==> config.mk <==
export PLATFORM = asap7
export DESIGN_NAME = gmii_tx_framer
export DESIGN_NICKNAME = d
export VERILOG_FILES = /design/src/rtl/gmii_tx_framer.sv
export SDC_FILE = /design/constraint.sdc
export NUM_CORES = 1
export LEC_CHECK = 0
export BUFFER_PORTS_ARGS = -buffer_cell BUFx4_ASAP7_75t_R
export CAP_MARGIN = 20
export CORE_ASPECT_RATIO = 0.6
export CORE_UTILIZATION = 50
export CORNER = WC
export CTS_CLUSTER_DIAMETER = 30
export DETAILED_ROUTE_END_ITERATION = 7
export PLACE_DENSITY = 0.77
export REMOVE_ABC_BUFFERS = 1
export SETUP_SLACK_MARGIN = 15.0
export SYNTH_ARGS = -nofsm -noshare
export SYNTH_HDL_FRONTEND = slang
export SYNTH_SLANG_ARGS = --single-unit
==> constraint.sdc <==
# times in ps, capacitances in fF
create_clock -name clk_125 -period 1020 [get_ports clk_125]
set_input_delay 102 -clock clk_125 [delete_from_list [all_inputs] [get_ports clk_125]]
set_output_delay 102 -clock clk_125 [all_outputs]
set_load 5 [all_outputs]
==> src/rtl/gmii_tx_framer.sv <==
// gmii_tx_framer: GMII transmit framer for the 125 MHz GTX domain.
// Wraps a valid/ready/last byte stream with preamble, SFD, optional
// minimum-size padding, CRC-32 FCS and a fixed inter-frame gap.
//
// Build option: define GMII_TX_PAD_EN to zero-pad frames shorter than
// MIN_FRAME payload bytes. Without it the PAD state logic is left out and
// every frame goes straight from DATA to FCS.
module gmii_tx_framer #(
    parameter int unsigned IFG_BYTES = 12,
    parameter int unsigned MIN_FRAME = 60
) (
    input  logic       clk_125,
    input  logic       reset,
    input  logic [7:0] in_data,
    input  logic       in_valid,
    input  logic       in_last,
    input  logic       in_err,
    output logic       in_ready,
    output logic [7:0] gm_txd,
    output logic       gm_tx_en,
    output logic       gm_tx_er,
    output logic       busy,
    output logic       frame_done
);

    typedef enum logic [2:0] {
        StIdle,
        StPre,
        StSfd,
        StData,
        StPad,
        StFcs,
        StIfg
    } state_e;

    localparam logic [7:0]  PreLast  = 8'd6;
    localparam logic [7:0]  FcsLast  = 8'd3;
    // The IDLE cycle before PRE supplies one gap cycle, so IFG covers the rest.
    localparam logic [7:0]  IfgLast  = 8'(IFG_BYTES - 1);
    localparam bit          IfgState = (IFG_BYTES > 1);
    localparam logic [31:0] CrcInit  = 32'hFFFF_FFFF;
    localparam logic [31:0] CrcPoly  = 32'hEDB8_8320;

`ifdef GMII_TX_PAD_EN
    localparam logic [10:0] MinFrameW = 11'(MIN_FRAME);
`else
    logic unused_min_frame;
    assign unused_min_frame = ^MIN_FRAME;
`endif

    state_e      state_q, state_d;
    logic [7:0]  phase_q, phase_d;
    logic [10:0] byte_cnt_q, byte_cnt_d;
    logic [10:0] byte_cnt_inc;
    logic [31:0] crc_q, crc_d;
    logic [31:0] fcs_val;
    logic [7:0]  txd_d;
    logic        tx_en_d;
    logic        tx_er_d;
    logic        frame_done_d;
    logic        xfer;

    // Reflected CRC-32, one byte per call, LSB of the byte first.
    function automatic logic [31:0] crc32_byte(input logic [31:0] crc, input logic [7:0] data);
        logic [31:0] c;
        c = crc ^ {24'h0, data};
        for (int i = 0; i < 8; i++) begin
            c = c[0] ? ((c >> 1) ^ CrcPoly) : (c >> 1);
        end
        return c;
    endfunction

    assign in_ready     = (state_q == StData);
    assign busy         = (state_q != StIdle);
    assign xfer         = in_valid & in_ready;
    assign fcs_val      = ~crc_q;
    // Byte count saturates so oversize frames cannot wrap into the pad compare.
    assign byte_cnt_inc = (byte_cnt_q == 11'h7FF) ? byte_cnt_q : byte_cnt_q + 11'd1;

    // State register.
    always_ff @(posedge clk_125) begin
        if (reset) begin
            state_q <= StIdle;
        end else begin
            state_q <= state_d;
        end
    end

    // Next-state decode.
    always_comb begin
        state_d = state_q;
        unique case (state_q)
            StIdle: begin
                if (in_valid) begin
                    state_d = StPre;
                end
            end
            StPre: begin
                if (phase_q == PreLast) begin
                    state_d = StSfd;
                end
            end
            StSfd: begin
                state_d = StData;
            end
            StData: begin
                if (xfer && in_last) begin
`ifdef GMII_TX_PAD_EN
                    state_d = (byte_cnt_inc < MinFrameW) ? StPad : StFcs;
`else
                    state_d = StFcs;
`endif
                end
            end
`ifdef GMII_TX_PAD_EN
            StPad: begin
                if (byte_cnt_inc >= MinFrameW) begin
                    state_d = StFcs;
                end
            end
`endif
            StFcs: begin
                if (phase_q == FcsLast) begin
                    state_d = IfgState ? StIfg : StIdle;
                end
            end
            StIfg: begin
                if (phase_q >= IfgLast) begin
                    state_d = StIdle;
                end
            end
            default: begin
                state_d = StIdle;
            end
        endcase
    end

    // Output and datapath next values; everything below lands in registers.
    always_comb begin
        txd_d        = 8'h00;
        tx_en_d      = 1'b0;
        tx_er_d      = 1'b0;
        frame_done_d = 1'b0;
        crc_d        = crc_q;
        byte_cnt_d   = byte_cnt_q;

        // Phase counter restarts on every state change; IFG starts at 1
        // because the following IDLE cycle is also part of the gap.
        if (state_d != state_q) begin
            phase_d = (state_d == StIfg) ? 8'd1 : 8'd0;
        end else begin
            phase_d = phase_q + 8'd1;
        end

        unique case (state_q)
            StIdle: begin
                phase_d = (state_d == StPre) ? 8'd0 : phase_q;
            end
            StPre: begin
                txd_d   = 8'h55;
                tx_en_d = 1'b1;
            end
            StSfd: begin
                txd_d      = 8'hD5;
                tx_en_d    = 1'b1;
                crc_d      = CrcInit;
                byte_cnt_d = 11'd0;
            end
            StData: begin
                tx_en_d = 1'b1;
                if (xfer) begin
                    txd_d      = in_data;
                    tx_er_d    = in_err;
                    crc_d      = crc32_byte(crc_q, in_data);
                    byte_cnt_d = byte_cnt_inc;
                end else begin
                    // Underrun: keep the carrier up but poison the frame.
                    txd_d   = 8'h00;
                    tx_er_d = 1'b1;
                end
            end
`ifdef GMII_TX_PAD_EN
            StPad: begin
                txd_d      = 8'h00;
                tx_en_d    = 1'b1;
                crc_d      = crc32_byte(crc_q, 8'h00);
                byte_cnt_d = byte_cnt_inc;
            end
`endif
            StFcs: begin
                tx_en_d = 1'b1;
                unique case (phase_q[1:0])
                    2'd0:    txd_d = fcs_val[7:0];
                    2'd1:    txd_d = fcs_val[15:8];
                    2'd2:    txd_d = fcs_val[23:16];
                    default: txd_d = fcs_val[31:24];
                endcase
                frame_done_d = (phase_q == FcsLast);
            end
            StIfg: begin
                tx_en_d = 1'b0;
            end
            default: begin
                tx_en_d = 1'b0;
            end
        endcase
    end

    // Registered GMII outputs, CRC and counters.
    always_ff @(posedge clk_125) begin
        if (reset) begin
            gm_txd     <= 8'h00;
            gm_tx_en   <= 1'b0;
            gm_tx_er   <= 1'b0;
            frame_done <= 1'b0;
            crc_q      <= CrcInit;
            byte_cnt_q <= 11'd0;
            phase_q    <= 8'd0;
        end else begin
            gm_txd     <= txd_d;
            gm_tx_en   <= tx_en_d;
            gm_tx_er   <= tx_er_d;
            frame_done <= frame_done_d;
            crc_q      <= crc_d;
            byte_cnt_q <= byte_cnt_d;
            phase_q    <= phase_d;
        end
    end

endmodule

# Yosys cells after proc, flatten, opt, wreduce, memory -nomap -nowiden
# Index checks and enable logic that the tools add are counted.
# Widths: inputs -> output; s select.
[word_totals] ff_bits=54 in_bits=13 out_inout_bits=13
[op_classes] add_sub_neg=1 order_cmp=1 eq_ne=14 mux=25 bitwise_logic=13 reduce_logical=9
[op_table] cell="$mux 32" count=9
[op_table] cell="$not 13->14" count=8
[op_table] cell="$pmux 32 s2" count=1
[op_table] cell="$mux 8" count=4
[op_table] cell="$not 32->32" count=1
[op_table] cell="$pmux 8 s4" count=1
[op_table] cell="$xor 32x8->32" count=1
[op_table] cell="$pmux 8 s3" count=1
[op_table] cell="$pmux 3 s6" count=1
[op_table] cell="$mux 3" count=5
[op_table] cell="$eq 3x3->1 const B" count=3
[op_table] cell="$add 8x1->8 const B" count=1
[op_table] cell="$eq 8x2->1 const B" count=1
[op_table] cell="$eq 8x3->1 const B" count=1
[op_table] cell="$ge 8x4->1 const B" count=1
[op_table] cell="$eq 3x1->1 const B" count=2
[op_table] cell="$eq 3x2->1 const B" count=2
[op_table] cell="$reduce_or 2->1" count=2
[op_table] cell="$reduce_or 4->1" count=1
[op_table] cell="$logic_not 3->1" count=1
[op_table] cell="$mux 1" count=3
[op_table] cell="$ne 3x3->1" count=1
[op_table] cell="$reduce_bool 3->1" count=1
[op_table] cell="$eq 2x1->1 const B" count=1
[op_table] cell="9 further kinds" count=10

# Logic depth before layout (Yosys ltp)
# Gate-level depths: netlist (run 1).
[depth] word_depth=19 mapped_depth=8

# Worst setup path after synthesis (run 1)
# OpenSTA, ideal clock, no wires.
[synth_path] kind="in2reg" start="input in_data[0]" end="register crc_q[19]" t_arrival_ps=417.5 t_required_ps=991.3 slack_ps=573.8 cell_stages=6 n_path_buf=0 cell_sequence="XNOR2x2 XNOR2x1 XNOR2x1 XOR2x2 AND2x2 OA33x2"
[synth_via] elab_chain_cells=16
[synth_rtl] item="start, declared" line="14" text="input logic [7:0] in_data,"
[synth_rtl] item="$xor 32x8->32 (*)" line="66" text="c = crc ^ {24'h0, data};"
[synth_rtl] item="$mux 32 (*) (2 in series)" line="68" text="c = c[0] ? ((c >> 1) ^ CrcPoly) : (c >> 1);"
[synth_rtl] item="$not 13->14 (no source line)"
[synth_rtl] item="$mux 32 (*)" line="68"
[synth_rtl] item="$not 13->14 (no source line)"
[synth_rtl] item="$mux 32 (*) (2 in series)" line="68"
[synth_rtl] item="$not 13->14 (no source line)"
[synth_rtl] item="$mux 32 (*)" line="68"
[synth_rtl] item="$not 13->14 (no source line)"
[synth_rtl] item="$mux 32 (*)" line="68"
[synth_rtl] item="$not 13->14 (no source line)"
[synth_rtl] item="$mux 32 (*)" line="68"
[synth_rtl] item="$mux 32 (*)" line="171" text="if (xfer) begin"
[synth_rtl] item="$pmux 32 s2 (*)" line="155" text="unique case (state_q)"
[synth_rtl] item="end signal, assigned" line="216" text="crc_q <= CrcInit;"
[synth_rtl] item="end signal, assigned" line="224" text="crc_q <= crc_d;"
[synth_rtl] item="end, declared" line="55" text="logic [31:0] crc_q, crc_d;"
# Every way passes the cells marked *; elsewhere a longest branch is shown, timed or not. The select of a mux whose other input is x is not followed.
# A chain may end at the register's enable or synchronous reset.

# Final worst setup path (run 1)
[layout_path] start="register phase_q[0]" end="register phase_q[6]"
[layout_via] elab_chain_cells=6 word_cells_on_any_way=13 classes_between="add/sub: 1; order compare: 1; eq/ne: 5; mux: 6"
[layout_rtl] item="start, declared" line="52" text="logic [7:0] phase_q, phase_d;"
[layout_rtl] item="start signal, assigned" line="226" text="phase_q <= phase_d;"
[layout_rtl] item="$ge 8x4->1 (tied with other cells)" line="128" text="if (phase_q >= IfgLast) begin"
[layout_rtl] item="$mux 3, on equally long branches" line="128, 123, 99"
[layout_rtl] item="$pmux 3 s6" line="92" text="unique case (state_q)"
[layout_rtl] item="$ne 3x3->1" line="149" text="if (state_d != state_q) begin"
[layout_rtl] item="$mux 8" line="149"
[layout_rtl] item="$mux 8" line="155"
# Several ways; a longest one is shown, not always the timed one.

==> out/qor.csv, run 1 <==
metric,value,unit
clock sink total,54,
Netlist Area Pre-Place,48.7,um2
syn avg cell area,0.133,um2
arrival time worst endpoint,587,ps
CP Launch Type,flip-flop,
Routed Antenna Nets,0,
fillers,483,
share of layout cells above drive strength 1,41.1,%
Yosys top cell area share,32.3,%
# rows,28,
"area leader, netlist",DFFHQNx1,
f_max,1940,MHz
Leak,674,nW
power density over the cells,2160,nW/um2
Vias/cell,7.34,
antenna diode count,0,
global-route wire length before repair,1440,um
most frequent CP cell,OR3x1,
TritonCTS clock tree,done,
Resize count post-CTS,0,
Period minus WS final,515,ps
Critical Path Max Stage Delay,162,ps
Max Cap Viol,0,
DIE AREA,142,um2
chip width,14.7,um
setup slack at placement,510,ps
slew margin rel.,29.6,%
Yosys reg bits,54,
fraction of registers with async set/reset,0,%
Post-CTS Hold Buffers,0,
worst reg-to-reg path cell count,6,
Final Cycle Share,50.5,%
hpwl dp,658,um
kind of critical path,reg -> reg,
Max clock buf depth,2,
Worst Hold Class,in -> reg,
Fin. Hold Viols,0,
Area Growth Syn to Fin,9.06,%
postcts setup bufs,0,
Slew @ Worst Pin,225,ps
first-pass iteration count of the detailed router,3,
RSZ-0062 raised after global routing,false,
Final nets,394,
result of the run,finished clean,
yosys warns,1,
DR WL M3,380,um
Setup crit end kind,flip-flop,
utilization after layout,55.4,%
IO Count,26,
final setup fails,0,
max layer used,M5,
Post-synth top flop,DFFHQNx1,
clock root buffer,BUFx4,
First DRT Iteration DRCs,102,
CTS clock-pin slew for the worst setup and hold paths,50,ps
CTS Buf Count,5,
final WL,900,um
Setup TNS Final,0,ps
core area,95.9,um2
WHS Path Cells,2,
largest net degree at the start of global routing,36,
wire per inst,2.05,um
DRT M2 WL,403,um
GP Congestion,0.583,
Starting Density,50.8,%
slowest CP cell,DFFHQNx1,
vias in the first global route,2940,
peak supply drop,0.958,mV
Total GRT Usage,8.12,%
synth top area cells,"DFFHQNx1 (32%), XNOR2x2 (17%), AO22x1 (6.7%), NAND2x1 (6.6%), XOR2x2 (4.6%)",
number of cells produced by synthesis,366,
worst-path fanout max,20,
Final WS setup,505,ps
M4 wire length,100,um
Netlist cell types,26,
sequential area share after synthesis,32.3,%
Remaining DRCs,0,
"Slew Viols, Final",0,
Clock Skews,7.71,ps
port bufs,25,
Crit path required time,1092,ps
routed vias,3216,
Overflow after GRT,0,
Worst-Skew Late Latency,88,ps
htree depth,2,
die height,9.65,um
critical-path cell list,OR2x2 > AO21x1 > OR3x1 > OR3x1 > XOR2x2 > AND3x1,
critical path, delay by kind of cell, from the launching register on:
family | cells | cell delay [ps]
XOR/XNOR | 1 | 57
flip-flops | 1 | 162
AND/OR/NAND/NOR | 4 | 228
AO/OA/AOI/OAI | 1 | 49
through the flow:
stage                power, W  cells  instance area (um2)  hold WS, ps
floorplan           0.0000730    347                 47.4         97.3
global placement    0.0000770    430                 51.7          102
detailed placement  0.0000772    430                 51.7          102
CTS                  0.000115    438                 53.2         51.4
global route         0.000117    438                 53.2         51.4
finish               0.000115    438                 53.2         53.0
final cells by class:
type	count	area, um2	share of cell area [%]
clock inverters	1	0.0729	0.137
well taps	56	1.63	3.07
flip-flops and latches	54	15.7	29.6
repair buffers	27	2.70	5.07
inverters	38	1.68	3.15
clock buffers	7	1.39	2.61
multi-input cells	255	29.9	56.3
Yosys cell counts (all sizes together) (6+ instances only):
cell type and count:
AND2 21, INV 38, AND4 8, AND3 11
DFFHQN 54, OA211 14, OR3 7, OR4 6
AO22 25, XOR2 14, XNOR2 56, NAND2 37
OA21 10, BUF 19, AO21 19, NOR2 8
sequential cells by signal (all words and copies together), names as in the netlist:
| name | count |
|---|---|
| frame_done | 1 |
| gm_tx_er | 1 |
| phase_q | 8 |
| state_q | 3 |
| gm_txd | 8 |
| gm_tx_en | 1 |
| crc_q | 32 |
routing by layer:
metal  up-vias  global-route usage [%]
M7           -                       0
M6           0                       0
M5           0                    1.29
M4          21                    2.46
M3         195                    14.1
M2        1746                    21.7
M1        1254                       -
logic make-up after synthesis:
logic type,count (synthesis),share of synthesized area (%)
buffers and inverters,57,6.25
flip-flops,54,32.3
XOR/XNOR,70,23.1
AND/OR/NAND/NOR,104,19.1
AO/OA/AOI/OAI,81,19.2
worst paths after layout:
| check | from | endpoint | slack, ps |
|---|---|---|---|
| setup / recovery | phase_q[0]$_SDFFE_PP0P_ | phase_q[6]$_SDFFE_PP0P_ | 505 |
| hold / removal | reset | state_q[0]$_SDFF_PP0_ | 53 |
| setup reg to reg | phase_q[0]$_SDFFE_PP0P_ | phase_q[6]$_SDFFE_PP0P_ | 505 |
| hold reg to reg | crc_q[17]$_SDFFE_PP1P_ | crc_q[17]$_SDFFE_PP1P_ | 104 |
power breakdown:
group / switching [W] / internal, W
clock network: 0.0000170 / 0.0000227
logic: 0.0000106 / 0.0000140
registers: 0.000000690 / 0.0000493
total: 0.0000282 / 0.0000860
layout by cell type (no fill, tap or decap), drive strengths merged, types with 3 or more instances in the layout:
cell type and n:
XNOR2 56, DFFHQN 54, INV 39, NAND2 37, BUF 34, AO22 25, AND2 21, AO21 19
XOR2 14, OA211 14, AND3 11, OA21 10, AND4 8, NOR2 8, OR3 7, OR4 6
OR2 5, AO32 3, OAI21 3, OA33 3
Power figures use the tool's default switching activity.
==> inputs of run 2 (changes only) <==
--- a/config.mk
+++ b/config.mk
@@ -5,6 +5,7 @@
 export SDC_FILE = /design/constraint.sdc
 export NUM_CORES = 1
 export LEC_CHECK = 0
+export ABC_AREA = 1
 export BUFFER_PORTS_ARGS = -buffer_cell BUFx4_ASAP7_75t_R
 export CAP_MARGIN = 20
 export CORE_ASPECT_RATIO = 0.6
==> constraint.sdc (replaced) <==
# times in ps, capacitances in fF
create_clock -name clk_125 -period 530 [get_ports clk_125]
set_input_delay 53 -clock clk_125 [delete_from_list [all_inputs] [get_ports clk_125]]
set_output_delay 53 -clock clk_125 [all_outputs]
set_load 5 [all_outputs]
==> out/qor.csv, run 2 <==
metric,value,unit
result of the run,finished clean,
Setup crit end kind,output pin,
Clock Skews,6.06,ps
Area Growth Syn to Fin,7.43,%
clock root buffer,BUFx4,
Hold Slack,12.3,ps
final setup fails,0,
Critical R2R Launch,phase_q[0]$_SDFFE_PP0P_,
kind of critical path,reg -> out,
most frequent cells after synthesis,"DFFHQNx1 (54), XOR2x2 (54), INVx1 (38), OA21x2 (38), NAND2x1 (36)",
RSZ-0062 raised after global routing,false,
peak supply drop,1.27,mV
GP Congestion,0.569,
Final nets,446,
worst r2r dst,phase_q[7]$_SDFFE_PP0P_,
worst reg-to-reg path cell count,10,
max reg flops,32,
"Slew Viols, Final",0,
power density over the cells,3410,nW/um2
Finished Cell Area,56.9,um2
Final Cycle Share,92.3,%
TritonCTS clock tree,done,
WHS Path Cells,2,
Routed Antenna Nets,0,
routed vias,3653,
Post-CTS Hold Buffers,0,
Period minus WS final,489,ps
share of layout cells above drive strength 1,36.9,%
final WL,1090,um
Yosys top cell area share,29.7,%
Leak,743,nW
core area,104,um2
f_max,2040,MHz
wire per inst,2.21,um
global-route wire length before repair,1690,um
Vias/cell,7.42,
yosys warns,1,
vias in the first global route,3269,
utilization after layout,54.9,%
htree depth,2,
syn avg cell area,0.128,um2
"commonest non-fill, non-tap cell in the layout",XOR2x2,
largest net degree at the start of global routing,20,
port bufs,25,
"reg-to-reg slack, setup",44,ps
First DRT Iteration DRCs,37,
Slew @ Worst Pin,151,ps
Yosys reg bits,54,
Starting Density,51.1,%
hold endpoint,phase_q[2]$_SDFFE_PP0P_,
slew margin rel.,52.7,%
CP Launch Type,flip-flop,
CP Launch Point,state_q[0]$_SDFF_PP0_,
Netlist cell types,29,
IO Count,26,
die height,9.97,um
Fin. Hold Viols,0,
chip width,15.3,um
top flop regs,"crc_q: 32 flops, gm_txd: 8 flops, phase_q: 8 flops",
CTS Buf Count,5,
Resize count post-CTS,0,
sequential area share after synthesis,29.7,%
fraction of registers with async set/reset,0,%
Crit path required time,477,ps
Worst-Skew Late Latency,87,ps
postcts setup bufs,0,
clock sink total,54,
Max clock buf depth,2,
Top reg by flops,crc_q,
# rows,29,
first-pass iteration count of the detailed router,4,
hpwl dp,794,um
Netlist Area Pre-Place,53.0,um2
Overflow after GRT,0,
hold_sp,reset,
number of cells produced by synthesis,414,
"area leader, netlist",DFFHQNx1,
Remaining DRCs,0,
worst-path fanout max,11,
Total GRT Usage,8.92,%
Worst Hold Class,in -> reg,
most frequent cells in the layout,"XOR2x2 (54), DFFHQNx1 (53), INVx1 (38), OA21x2 (38), NAND2x1 (36)",
Setup TNS Final,0,ps
Post-synth top flop,DFFHQNx1,
synth top area cells,"DFFHQNx1 (30%), XOR2x2 (16%), OA21x2 (7.3%), NAND2x1 (5.9%), AO21x1 (5.6%)",
antenna diode count,0,
CTS clock-pin slew for the worst setup and hold paths,46,ps
DIE AREA,152,um2
DP Area,56.0,um2
Max Cap Viol,0,
arrival time worst endpoint,436,ps
run 2: stage by stage:
step | cells | worst slack, ps | total power, W
6_report | 492 | 40.6 | 0.000194
5_1_grt | 492 | 26.9 | 0.000198
3_5_place_dp | 484 | 51.7 | 0.000144
4_1_cts | 492 | 16.4 | 0.000194
2_1_floorplan | 394 | 0.472 | 0.000136
3_3_place_gp | 484 | 61.9 | 0.000143
run 2: critical path, cell delays in order (launching register included):
cell,delay (ps)
DFFHQNx2,131
INVx2,35
AND3x1,62
BUFx3,59
BUFx4,58
run 2: layout make-up:
class | count | area [um2]
Tap cell | 58 | 1.69
Sequential cell | 54 | 15.8
Timing Repair Buffer | 32 | 3.12
Multi-Input combinational cell | 298 | 33.5
Clock buffer | 8 | 0.904
Inverter | 42 | 1.92
Fill cell | 517 | 46.7
run 2: worst max-delay path by stage:
stage / to / depth (start not counted) / slack, ps
2_1_floorplan: crc_q[26]$_SDFFE_PP1P_ / 7 / 0.5
4_1_cts: in_ready / 4 / 16
3_5_place_dp: phase_q[7]$_SDFFE_PP0P_ / 10 / 52
6_report: in_ready / 4 / 41
3_3_place_gp: phase_q[7]$_SDFFE_PP0P_ / 10 / 62
5_1_grt: in_ready / 4 / 27
run 2: routing by layer:
metal | GRT usage [%] | wire length (um)
M7 | 0 | 0
M2 | 24.4 | 488
M3 | 14.8 | 442
M6 | 0 | 0
M5 | 1.42 | 17
M4 | 3.12 | 136
run 2: kinds of logic (layout without fill, tap and decap cells):
| logic type | after synthesis | count (layout) | share of synthesized area, % |
|---|---|---|---|
| compound gates | 129 | 129 | 25.9 |
| xor+xnor | 64 | 64 | 19.4 |
| buf+inv | 62 | 82 | 7.02 |
| flops | 54 | 54 | 29.7 |
| simple gates | 105 | 105 | 18.0 |
run 2: power breakdown:
group          total [W]  switching [W]  internal, W
registers      0.0000957    0.000000757    0.0000948
logic          0.0000441      0.0000219    0.0000216
clock network  0.0000545      0.0000307    0.0000237
==> inputs of run 3 (changes only) <==
--- a/config.mk
+++ b/config.mk
@@ -13,9 +13,10 @@
 export CORNER = WC
 export CTS_CLUSTER_DIAMETER = 30
 export DETAILED_ROUTE_END_ITERATION = 7
-export PLACE_DENSITY = 0.77
+export PLACE_DENSITY = 0.8
 export REMOVE_ABC_BUFFERS = 1
 export SETUP_SLACK_MARGIN = 15.0
+export SLEW_MARGIN = 25
 export SYNTH_ARGS = -nofsm -noshare
 export SYNTH_HDL_FRONTEND = slang
 export SYNTH_SLANG_ARGS = --single-unit
==> out/qor.csv, run 3 (synthesized netlist as in run 2, its figures left out) <==
metric,value,unit
CTS Buf Count,5,
max reg flops,32,
worst r2r dst,phase_q[7]$_SDFFE_PP0P_,
CTS clock-pin slew for the worst setup and hold paths,47,ps
Clock Skews,6.56,ps
DIE AREA,152,um2
first-pass iteration count of the detailed router,4,
die height,9.97,um
critical-path cell list,INVx1 > AND3x1 > BUFx3 > BUFx4,
Slew @ Worst Pin,139,ps
Sw Ratio,28.9,%
"reg-to-reg slack, setup",56,ps
First DRT Iteration DRCs,73,
Critical R2R Launch,state_q[0]$_SDFF_PP0_,
# rows,29,
chip width,15.3,um
WHS Path Cells,2,
share of layout cells above drive strength 1,36.5,%
Vias/cell,7.33,
fillers,512,
power density over the cells,3280,nW/um2
postcts setup bufs,0,
Worst Hold Class,in -> reg,
TritonCTS clock tree,done,
DRT M2 WL,442,um
DP Area,56.0,um2
Logic pwr share,23.7,%
antenna diode count,0,
slowest CP cell,DFFHQNx1,
Remaining DRCs,0,
clock root buffer,BUFx4,
clock sink total,54,
Overflow after GRT,0,
hpwl dp,756,um
sequential power share,51.3,%
Area Growth Syn to Fin,6.96,%
"Slew Viols, Final",0,
peak supply drop,1.17,mV
DR WL M3,430,um
Critical Path Max Stage Delay,113,ps
Crit path required time,477,ps
final WL,1010,um
Top delay family on crit path,buffers and inverters,
M4 wire length,124,um
RSZ-0062 raised after global routing,false,
core area,104,um2
IO Count,26,
Power Internal,0.000132,W
Setup crit end kind,output pin,
worst-path fanout max,11,
Routed Antenna Nets,0,
htree depth,2,
Tot Pwr,0.000186,W
final setup fails,0,
Max clock buf depth,2,
Starting Density,51.1,%
clock share of power,25.0,%
arrival time worst endpoint,431,ps
Net Switching,0.0000537,W
CP Buf/Inv Count,3,
routed vias,3598,
largest net degree at the start of global routing,22,
Fin. Hold Viols,0,
Total GRT Usage,8.32,%
top flop regs,"crc_q: 32 flops, gm_txd: 8 flops, phase_q: 8 flops",
wire per inst,2.06,um
multi-input logic area,33.5,um2
utilization after layout,54.7,%
Leak,737,nW
Final Cycle Share,91.3,%
global-route wire length before repair,1590,um
hold_sp,reset,
Worst-Skew Late Latency,88,ps
Period minus WS final,484,ps
Hold Slack,9.05,ps
hold endpoint,phase_q[2]$_SDFFE_PP0P_,
Sequential Area,15.7,um2
CP Launch Type,flip-flop,
Max Cap Viol,0,
f_max,2070,MHz
GP Congestion,0.574,
result of the run,finished clean,
port bufs,25,
most frequent cells in the layout,"XOR2x2 (54), DFFHQNx1 (54), INVx1 (38), OA21x2 (38), NAND2x1 (36)",
slew margin rel.,56.5,%
Setup TNS Final,0,ps
Finished Cell Area,56.7,um2
Top reg by flops,crc_q,
worst reg-to-reg path cell count,8,
vias in the first global route,3221,
kind of critical path,reg -> out,
Final nets,446,
run 3: changes by cell type in the layout (fill, tap and decap cells not counted), sizes merged:
cell / delta
INV: +2
BUF: -3
run 3: power by group through the flow:
stage          Sequential (W)  Combinational (W)  Clock [W]
2_1_floorplan       0.0000998          0.0000360          0
3_3_place_gp        0.0000997          0.0000434          0
3_5_place_dp        0.0000997          0.0000438          0
4_1_cts             0.0000955          0.0000440  0.0000465
5_1_grt             0.0000955          0.0000459  0.0000491
6_report            0.0000955          0.0000441  0.0000464
run 3: final cells by class:
cell class / instances / share of cell area, %
inverter: 42 / 3.40
multi-input combinational: 298 / 59.1
clock buffer: 5 / 0.900
clock inverter: 2 / 0.309
sequential: 54 / 27.8
timing repair buffer: 32 / 5.48
tap: 58 / 2.98
run 3: through the flow:
step | std cells | setup slack, ps
6_report | 491 | 45.9
5_1_grt | 491 | 32.2
4_1_cts | 491 | 28.7
3_5_place_dp | 484 | 60.7
3_3_place_gp | 484 | 69.5
2_1_floorplan | 394 | 0.472
run 3: routing by layer:
layer	share of wire (%)	vias up	global-route usage, %
M1	-	1400	-
M2	44	1942	22.0
M3	43	237	14.6
M4	12	19	2.75
M5	1.4	0	1.25
M6	0	0	0
M7	0	-	0
run 3: worst max-delay path by stage:
stage | startpoint | slack [ps] | end | cells past startpoint
global route | state_q[1]$_SDFF_PP0_ | 32 | in_ready | 4
global placement | phase_q[0]$_SDFFE_PP0P_ | 69 | phase_q[6]$_SDFFE_PP0P_ | 10
finish | state_q[1]$_SDFF_PP0_ | 46 | in_ready | 4
detailed placement | phase_q[0]$_SDFFE_PP0P_ | 61 | phase_q[6]$_SDFFE_PP0P_ | 10
floorplan | state_q[0]$_SDFF_PP0_ | 0.5 | crc_q[26]$_SDFFE_PP1P_ | 7
CTS | state_q[1]$_SDFF_PP0_ | 29 | in_ready | 4
run 3: timing repair:
item	CTS	global route
setup endpoints to repair	0	1
gates resized for setup	0	1
hold buffers	0	0
